$ cat src/rtl/tdm_demux_if.sv
// Link-side bundle for the TDM receiver: slot beats in, decoded frame out.
interface tdm_demux_if #(
  parameter int unsigned NCH = 4,
  parameter int unsigned W   = 1,
  parameter int unsigned SW  = (NCH > 1) ? $clog2(NCH) : 1
) ();

  logic [W-1:0]     din;
  logic             din_valid;
  logic             frame_sync;
  logic [NCH*W-1:0] ch_out;
  logic             frame_valid;
  logic             locked;
  logic [SW-1:0]    slot;
  logic             sync_err;

  // Transmit side / stimulus: drives beats, observes the decoded frame.
  modport master (
    output din, din_valid, frame_sync,
    input  ch_out, frame_valid, locked, slot, sync_err
  );

  // Demux side: consumes beats, drives the decoded frame.
  modport slave (
    input  din, din_valid, frame_sync,
    output ch_out, frame_valid, locked, slot, sync_err
  );

endinterface

$ cat src/rtl/tdm_demux.sv
// TDM receive demux: locks to slot-0 frame sync, gathers NCH slots into a
// shadow buffer and presents each complete frame on ch_out with a one-cycle
// frame_valid pulse. Aborted frames are never presented.
module tdm_demux #(
  parameter int unsigned NCH = 4,
  parameter int unsigned W   = 1,
  parameter int unsigned SW  = (NCH > 1) ? $clog2(NCH) : 1
) (
  input  logic       clk,
  input  logic       reset,
  tdm_demux_if.slave bus
);

  localparam int unsigned   SHW       = (NCH - 1) * W;
  localparam int unsigned   CHW       = NCH * W;
  localparam logic [SW-1:0] LAST_SLOT = SW'(NCH - 1);

  typedef enum logic {
    HUNT = 1'b0,
    LOCK = 1'b1
  } state_e;

  state_e          state_q, state_d;
  logic [SW-1:0]   slot_q, slot_d;
  logic [SHW-1:0]  shadow_q, shadow_d;
  logic [CHW-1:0]  ch_out_q, ch_out_d;
  logic            frame_valid_q, frame_valid_d;
  logic            sync_err_q, sync_err_d;
  logic            locked_q, locked_d;

  // State and datapath registers; async clear on reset.
  always_ff @(posedge clk or posedge reset) begin
    if (reset) begin
      state_q       <= HUNT;
      slot_q        <= '0;
      shadow_q      <= '0;
      ch_out_q      <= '0;
      frame_valid_q <= 1'b0;
      sync_err_q    <= 1'b0;
      locked_q      <= 1'b0;
    end else begin
      state_q       <= state_d;
      slot_q        <= slot_d;
      shadow_q      <= shadow_d;
      ch_out_q      <= ch_out_d;
      frame_valid_q <= frame_valid_d;
      sync_err_q    <= sync_err_d;
      locked_q      <= locked_d;
    end
  end

  // Lock state transitions: sync locks from HUNT, a missing slot-0 sync drops lock.
  always_comb begin
    state_d = state_q;
    if (bus.din_valid) begin
      case (state_q)
        HUNT: if (bus.frame_sync) state_d = LOCK;
        LOCK: if (!bus.frame_sync && (slot_q == '0)) state_d = HUNT;
        default: state_d = HUNT;
      endcase
    end
  end

  // Slot tracking, shadow capture, frame presentation and error pulses.
  always_comb begin
    slot_d        = slot_q;
    shadow_d      = shadow_q;
    ch_out_d      = ch_out_q;
    frame_valid_d = 1'b0;
    sync_err_d    = 1'b0;
    locked_d      = (state_d == LOCK);
    if (bus.din_valid) begin
      case (state_q)
        HUNT: begin
          if (bus.frame_sync) begin
            shadow_d[W-1:0] = bus.din;
            slot_d          = SW'(1);
          end
        end
        LOCK: begin
          if (bus.frame_sync) begin
            // A sync anywhere but slot 0 restarts the frame at this beat.
            sync_err_d      = (slot_q != '0);
            shadow_d[W-1:0] = bus.din;
            slot_d          = SW'(1);
          end else if (slot_q == '0) begin
            sync_err_d = 1'b1;
            slot_d     = '0;
          end else if (slot_q == LAST_SLOT) begin
            ch_out_d      = {bus.din, shadow_q};
            frame_valid_d = 1'b1;
            slot_d        = '0;
          end else begin
            for (int unsigned k = 1; k < NCH - 1; k++) begin
              if (slot_q == SW'(k)) shadow_d[k*W +: W] = bus.din;
            end
            slot_d = slot_q + SW'(1);
          end
        end
        default: ;
      endcase
    end
  end

  assign bus.ch_out      = ch_out_q;
  assign bus.frame_valid = frame_valid_q;
  assign bus.sync_err    = sync_err_q;
  assign bus.locked      = locked_q;
  assign bus.slot        = slot_q;

endmodule

$ cat src/flat_wrapper.sv
// flat-port wrapper written by rule: the top's interface ports become plain ports
module tdm_demux_flat 
#(
  parameter int unsigned NCH = 4,
  parameter int unsigned W   = 1,
  parameter int unsigned SW  = (NCH > 1) ? $clog2(NCH) : 1
)
  (clk, reset, bus_din, bus_din_valid, bus_frame_sync, bus_ch_out, bus_frame_valid, bus_locked, bus_slot, bus_sync_err);
  tdm_demux_if #(.NCH(NCH), .W(W), .SW(SW)) bus_i ();
  input  logic clk;
  input  logic reset;
  input wire logic [$bits(bus_i.din)-1:0] bus_din;
  input wire logic [$bits(bus_i.din_valid)-1:0] bus_din_valid;
  input wire logic [$bits(bus_i.frame_sync)-1:0] bus_frame_sync;
  output wire logic [$bits(bus_i.ch_out)-1:0] bus_ch_out;
  output wire logic [$bits(bus_i.frame_valid)-1:0] bus_frame_valid;
  output wire logic [$bits(bus_i.locked)-1:0] bus_locked;
  output wire logic [$bits(bus_i.slot)-1:0] bus_slot;
  output wire logic [$bits(bus_i.sync_err)-1:0] bus_sync_err;
  assign bus_i.din = bus_din;
  assign bus_i.din_valid = bus_din_valid;
  assign bus_i.frame_sync = bus_frame_sync;
  assign bus_ch_out = bus_i.ch_out;
  assign bus_frame_valid = bus_i.frame_valid;
  assign bus_locked = bus_i.locked;
  assign bus_slot = bus_i.slot;
  assign bus_sync_err = bus_i.sync_err;
  tdm_demux #(.NCH(NCH), .W(W), .SW(SW)) u_core (.clk(clk), .reset(reset), .bus(bus_i));
endmodule
$ cat config.mk
export PLATFORM = asap7
export DESIGN_NAME = tdm_demux_flat
export DESIGN_NICKNAME = d
export VERILOG_FILES = /design/src/rtl/tdm_demux_if.sv /design/src/rtl/tdm_demux.sv /design/src/flat_wrapper.sv
export SDC_FILE = /design/constraint.sdc
export NUM_CORES = 1
export LEC_CHECK = 0
export ABC_CLOCK_PERIOD_IN_PS = 125
export BUFFER_PORTS_ARGS = -buffer_cell BUFx4_ASAP7_75t_R
export CAP_MARGIN = 20
export CORE_UTILIZATION = 49
export CORNER = BC
export CTS_BUF_LIST = BUFx8_ASAP7_75t_R
export DETAILED_ROUTE_END_ITERATION = 10
export PLACE_DENSITY = 0.77
export RECOVER_POWER = 50
export SYNTH_ARGS = -nofsm -noshare
export SYNTH_HDL_FRONTEND = slang
export SYNTH_SLANG_ARGS = --single-unit
$ cat constraint.sdc
# times in ps, capacitances in fF
create_clock -name clk -period 125 [get_ports clk]
set_input_delay 18.75 -clock clk [delete_from_list [all_inputs] [get_ports clk]]
set_output_delay 18.75 -clock clk [all_outputs]
set_load 2 [all_outputs]
==> results.md, run 1 <==
* Run status: finished with violations
* Failing checks: negative setup slack
* First-pass iteration count of the detailed router at 2
* Share of post-route cells with drive strength above 1 at 51.02%
* Fin crit period at 140.7 ps
* Routed wire length at 165 microns
* Origin of the critical flop-to-flop path: u_core.bus.slot[1]
* Die Y at 6.111 microns
* CTS hold repair buffers at 0
* Tcrit/Tclk final at 112.6%
* Buffers & Inverters on Critical Path at 0
* Final Max Slew Viols at 0
* Vias in the first global route at 635
* Final setup viols at 13
* Max Used Layer: M5
* Yosys reg bits at 12
* Fmax at 7106 MHz
* Sw Pwr at 0.2091 mW
* R2R depth at 3
* Clk sink count at 12
* Post-synth cell types at 18
* Crit path launch type: register
* Clock Latency Late Sink at 32 ps
* Worst Hold Class: in2async
* Crit path max fanout at 5
* Power per standard cell area at 55210 mW/mm^2
* Clock share of power at 26.9%
* Initial Util at 54.09%
* Wire length on M2 at 59 microns
* Die X at 6.111 microns
* Max stage delay on crit path at 50 ps
* Setup CP Type: reg2reg
* Hold Slack at 6.189 ps
* Vias at 653
* Via-to-Cell Ratio at 5.183
* Net count, final at 104
* CTS tree: done
* TritonCTS Buffers at 3
* M4 WL at 18 microns
* Post-Syn Area at 8.281 sq um
* Flop pwr share at 32.3%
* Sw frac at 28.57%
* Top Family by Delay on Critical Path: simple AND/OR/NAND/NOR gates
* Detailed Place HPWL at 116.2 microns
* R2R Setup Slk at -16 ps
* Global router's overall resource usage at 6.263%
* Commonest cells after routing, fill and taps aside: BUFx3 (12), DFFASRHQNx1 (12), TIEHIx1 (12), BUFx4 (10), INVx1 (7)
* IO Count at 14
* Logic pwr share at 40.8%
* Final worst slack at -15.72 ps
* Placed Instances at 117
* Avg WL per Cell at 1.310 microns
* M3 routed WL at 82 microns
* Inserted Diodes at 0
* Clk slew on worst S/H paths at 9 ps
* Crit-path cells: OR5x2 > AND2x2 > AOI21x1
* Skew final at 0.7847 ps
* Slew @ Worst Pin at 71.49 ps
* Place WS at -19.55 ps
* Worst Path Required at 143 ps
* Ys Warns at 1
* RSZ-0062 raised after global routing: true
* Root Buffer: BUFx8
* Number of H-tree levels at 1
* Clock Path Buffers at 2
* Overflow after GRT at 0
* Crit. End Element: register
* Max Cap Violations at 0
* Stages on the worst setup path at 3
* Final Power at 0.7318 mW
* Lkg Pwr at 7.790 nW
* Die ar. at 37.34 sq um
* Finished Layout Cells at 126
* Max_slew headroom at 77.66%
* Post-DRT Antenna Nets at 0
* Worst vdd ir at 12.85 mV
* Slowest cell on the critical path: DFFASRHQNx1
* Critical path arrival at 159 ps
* GP Congestion at 0.5069
* Row cnt at 14
* Initial DRC count at 4
* Final Util at 86.57%
* Mean area per synthesized cell at 0.1479 sq um
* FF-to-FF End: u_core.bus.ch_out[1]
* Area growth from synthesis to final layout at 60.04%
* Final Hold Fails at 0
* Core area at 15.31 sq um
* Mapped Cells at 56
* Post-synthesis sequential area ratio at 54.93%
* First-pass GRT wire length at 281 microns
* Pin count of the biggest net entering global routing at 13
* Post-route DRC at 0
* I/O Buffers at 13
* P_int at 0.5227 mW
==> what timing repair did <==
action | CTS | global route
setup buffers | 4 | 1
resized for setup | 12 | 0
endpoints found under the hold margin | 0 | 0
endpoints found under the setup margin | 13 | 13
pin swaps | 4 | 2
==> cell type report <==
class | count | area (sq um)
well taps | 28 | 0.8165
multi-input cells | 31 | 3.193
fillers | 60 | 2.056
flip-flops and latches | 12 | 4.549
tie cells | 12 | 0.5249
clock buffers | 4 | 0.6998
repair buffers | 27 | 2.799
inverters | 12 | 0.6707
==> cell families after synthesis <==
| logic type | synth area share [%] |
|---|---|
| compound gates | 16.37 |
| xor+xnor | 1.937 |
| buf+inv | 7.394 |
| flops | 54.93 |
| other cells | 0.5282 |
| simple gates | 18.84 |
==> worst reg2reg max path, stage by stage (launching register included) <==
cell and delay, ps:
DFFASRHQNx1 50, OR5x2 48, AND2x2 21, AOI21x1 8
==> stage by stage <==
stage,instance area [sq um],setup TNS (ps)
floorplan,8.777,-75.76
global placement,11.71,-92.79
detailed placement,11.71,-106.9
CTS,13.11,-111.4
global route,13.25,-162.2
finish,13.25,-147.1
==> registers in the layout (all words and copies together), names as in the netlist <==
name                    flops
u_core.shadow_q             3
u_core.bus.frame_valid      1
u_core.bus.sync_err         1
u_core.state_q              1
u_core.bus.slot             2
u_core.bus.ch_out           4
==> power by group through the flow <==
stage               sequential, mW  clock, mW  combinational, mW
finish                       0.236      0.197              0.299
global route                 0.237      0.203              0.310
CTS                          0.236      0.196              0.289
detailed placement           0.241          0              0.248
global placement             0.240          0              0.246
floorplan                    0.240          0              0.145
==> worst max-delay path by stage <==
stage	from	to	slack [ps]
2_1_floorplan	u_core.bus.slot[0]	u_core.bus.ch_out[2]	-15
3_3_place_gp	u_core.bus.slot[0]	u_core.bus.ch_out[0]	-17
3_5_place_dp	u_core.bus.slot[0]	u_core.bus.ch_out[0]	-20
4_1_cts	u_core.state_q	u_core.bus.ch_out[2]	-13
5_1_grt	u_core.bus.slot[1]	u_core.bus.ch_out[2]	-17
6_report	u_core.bus.slot[1]	u_core.bus.ch_out[1]	-16
==> Yosys cell counts <==
| master | instances | share of area, % |
|---|---|---|
| AND3x1 | 2 | 2.1 |
| OR2x2 | 2 | 2.1 |
| TIEHIx1 | 1 | 0.53 |
| OR5x1 | 1 | 1.4 |
| INVx4 | 1 | 1.1 |
| OR3x1 | 1 | 1.1 |
| AO21x1 | 3 | 3.2 |
| INVx2 | 3 | 2.1 |
| OA21x2 | 5 | 6.2 |
| NOR2x1 | 1 | 1.1 |
| AND2x2 | 4 | 4.2 |
| OAI21x1 | 2 | 2.8 |
| INVx1 | 8 | 4.2 |
| DFFASRHQNx1 | 12 | 55 |
| AOI21x1 | 3 | 4.2 |
| NAND2x1 | 5 | 5.3 |
| XNOR2x2 | 1 | 1.9 |
| OR5x2 | 1 | 1.6 |
==> per-layer routing <==
metal  vias to the layer above  GRT usage [%]
M1                         248              -
M2                         357          12.19
M3                          41          12.68
M4                           7          2.597
M5                           0          3.277
M6                           0              0
M7                           -              0
Power figures use the tool's default switching activity.
==> run 2, diff against run 1 <==
ABC_CLOCK_PERIOD_IN_PS = 150   (was 125)
BUFFER_PORTS_ARGS = default   (was -buffer_cell BUFx4_ASAP7_75t_R)
CORE_UTILIZATION = 50   (was 49)
DONT_BUFFER_PORTS = 1   (was default)
PLACE_DENSITY = 0.68   (was 0.77)
clock period = 150 ps   (was 125 ps; I/O delays follow)
==> results.md, run 2 (synthesized netlist as in run 1, its figures left out) <==
* Run status: complete, no violations
* Global router's overall resource usage at 5.113% (-1.1 points)
* FF-to-FF End: u_core.shadow_q[1]
* Vias in the first global route at 539 (-15%)
* Post-route DRC at 0 (unchanged)
* CTS tree: done
* Fmax at 6996 MHz (-1.6%)
* Setup CP Type: reg2reg
* R2R depth at 4 (+1)
* Fin crit period at 142.9 ps (+2.225 ps)
* Multi-input logic area at 3.076 sq um (-3.7%)
* Final Util at 72.78% (-14 points)
* Wire length on M2 at 48 microns (-19%)
* Power per standard cell area at 46600 mW/mm^2 (-16%)
* GP Congestion at 0.5265 (+3.9%)
* First-pass iteration count of the detailed router at 3 (+1)
* Die ar. at 36.83 sq um (-1.4%)
* Avg WL per Cell at 1.241 microns (-5.3%)
* Slew @ Worst Pin at 69.13 ps (-2.358 ps)
* Post-DRT Antenna Nets at 0 (unchanged)
* R2R Setup Slk at 7 ps (+23 ps)
* M4 WL at 14 microns (-22%)
* RSZ-0062 raised after global routing: false
* Inserted Diodes at 0 (unchanged)
* Crit. End Element: register
* First-pass GRT wire length at 227 microns (-19%)
* Pin count of the biggest net entering global routing at 13 (unchanged)
* Clock Path Buffers at 2 (unchanged)
* Total negative slack at 0 ps (+147.1 ps)
* Overflow after GRT at 0 (unchanged)
* Clock Latency Late Sink at 32 ps (about the same)
* Routed wire length at 134 microns (-19%)
* Worst Hold Class: in2reg
* Cts repair resizes at 0 (-12)
* M3 routed WL at 65 microns (-21%)
* Hold Path End: u_core.bus.slot[0]
* Clk slew on worst S/H paths at 9 ps (about the same)
* FF+latch area at 4.549 sq um (unchanged)
* Tcrit/Tclk final at 95.29% (-17 points)
* Via-to-Cell Ratio at 5.019 (-3.2%)
* Number of H-tree levels at 1 (unchanged)
* Share of post-route cells with drive strength above 1 at 37.50% (-14 points)
* Worst Path Required at 169 ps (+26 ps)
* Lkg Pwr at 5.334 nW (-32%)
* Final Max Slew Viols at 0 (unchanged)
* Initial DRC count at 6 (+2)
* Row cnt at 14 (unchanged)
* Min-delay src: bus_din_valid
* TritonCTS Buffers at 3 (unchanged)
* Final Hold Fails at 0 (unchanged)
* IO Count at 14 (unchanged)
* Max_slew headroom at 78.40% (+0.74 points)
* Net count, final at 86 (-17%)
* Die Y at 6.069 microns (-0.69%)
* Detailed Place HPWL at 98.40 microns (-15%)
* I/O Buffers at 0 (-13)
* Max Cap Violations at 0 (unchanged)
* Commonest cells after routing, fill and taps aside: DFFASRHQNx1 (12), TIEHIx1 (12), INVx1 (8)
* Filler cells at 85 (+42%)
* Vias at 542 (-17%)
* Area growth from synthesis to final layout at 32.75%
* Max reg flops at 4 (unchanged)
* Worst vdd ir at 9.583 mV (-25%)
* Final worst slack at 7.059 ps (+22.78 ps)
* Place WS at 4.077 ps (+23.63 ps)
* Final setup viols at 0 (-13)
* Clk sink count at 12 (unchanged)
* Initial Util at 54.82% (+0.73 points)
* Origin of the critical flop-to-flop path: u_core.bus.slot[1]
* Core area at 15.10 sq um (-1.3%)
* Hold path cells at 2
* Root Buffer: BUFx8
* Critical path arrival at 162 ps (+3 ps)
* Crit path launch type: register
* Die X at 6.069 microns (-0.69%)
* Skew final at 0.6876 ps (-0.09715 ps)
* Crit path max fanout at 5 (unchanged)
==> run 2: area by class of cell <==
class | count | share of cell area, %
Clock buffer | 4 | 6.366
Tap cell | 28 | 7.427
Timing Repair Buffer | 9 | 6.499
Sequential cell | 12 | 41.38
Multi-Input combinational cell | 31 | 27.98
Tie cell | 12 | 4.775
Inverter | 12 | 5.570
==> run 2: report_power, final <==
part,total [mW],internal (mW),switching [mW]
Clock,0.163,0.120,0.0433
Combinational,0.152,0.0752,0.0773
Sequential,0.197,0.168,0.0281
Total,0.512,0.364,0.149
==> run 2: worst max-delay path by stage <==
| stage | from | to | cells after the start |
|---|---|---|---|
| finish | u_core.bus.slot[1] | u_core.shadow_q[1] | 4 |
| global route | u_core.bus.slot[1] | u_core.shadow_q[1] | 4 |
| CTS | u_core.bus.slot[0] | u_core.bus.ch_out[0] | 3 |
| detailed placement | u_core.bus.slot[0] | u_core.bus.ch_out[0] | 3 |
| global placement | u_core.bus.slot[0] | u_core.bus.ch_out[1] | 3 |
| floorplan | u_core.bus.slot[1] | u_core.shadow_q[1] | 4 |
==> run 2: repair_timing <==
action	CTS	global route
setup buffers	0	1
hold buffers	5	0
endpoints found under the setup margin	0	4
hold endpoints to repair	18	0
==> run 2: layer usage <==
| layer | up-vias | share of wire, % | GRT usage (%) |
|---|---|---|---|
| M2 | 294 | 36 | 9.709 |
| M3 | 29 | 49 | 10.06 |
| M6 | 0 | 0 | 0 |
| M1 | 212 | - | - |
| M7 | - | 0 | 0 |
| M4 | 7 | 10 | 2.625 |
| M5 | 0 | 4.5 | 2.822 |
==> run 2: through the flow <==
stage / cell area, sq um / power (mW) / std cells / hold slack [ps]
floorplan: 8.763 / 0.3200 / 67 / 23.57
global placement: 9.842 / 0.3436 / 98 / 27.01
detailed placement: 9.842 / 0.3440 / 98 / 26.80
CTS: 10.91 / 0.5098 / 107 / 0.8150
global route: 10.99 / 0.5258 / 108 / 0.9460
finish: 10.99 / 0.5123 / 108 / 1.340
==> run 2: critical path, stage by stage, from the launching register on <==
cell	delay, ps
DFFASRHQNx1	50
INVx1	14
OR5x1	37
NAND2x1	11
OA21x2	17
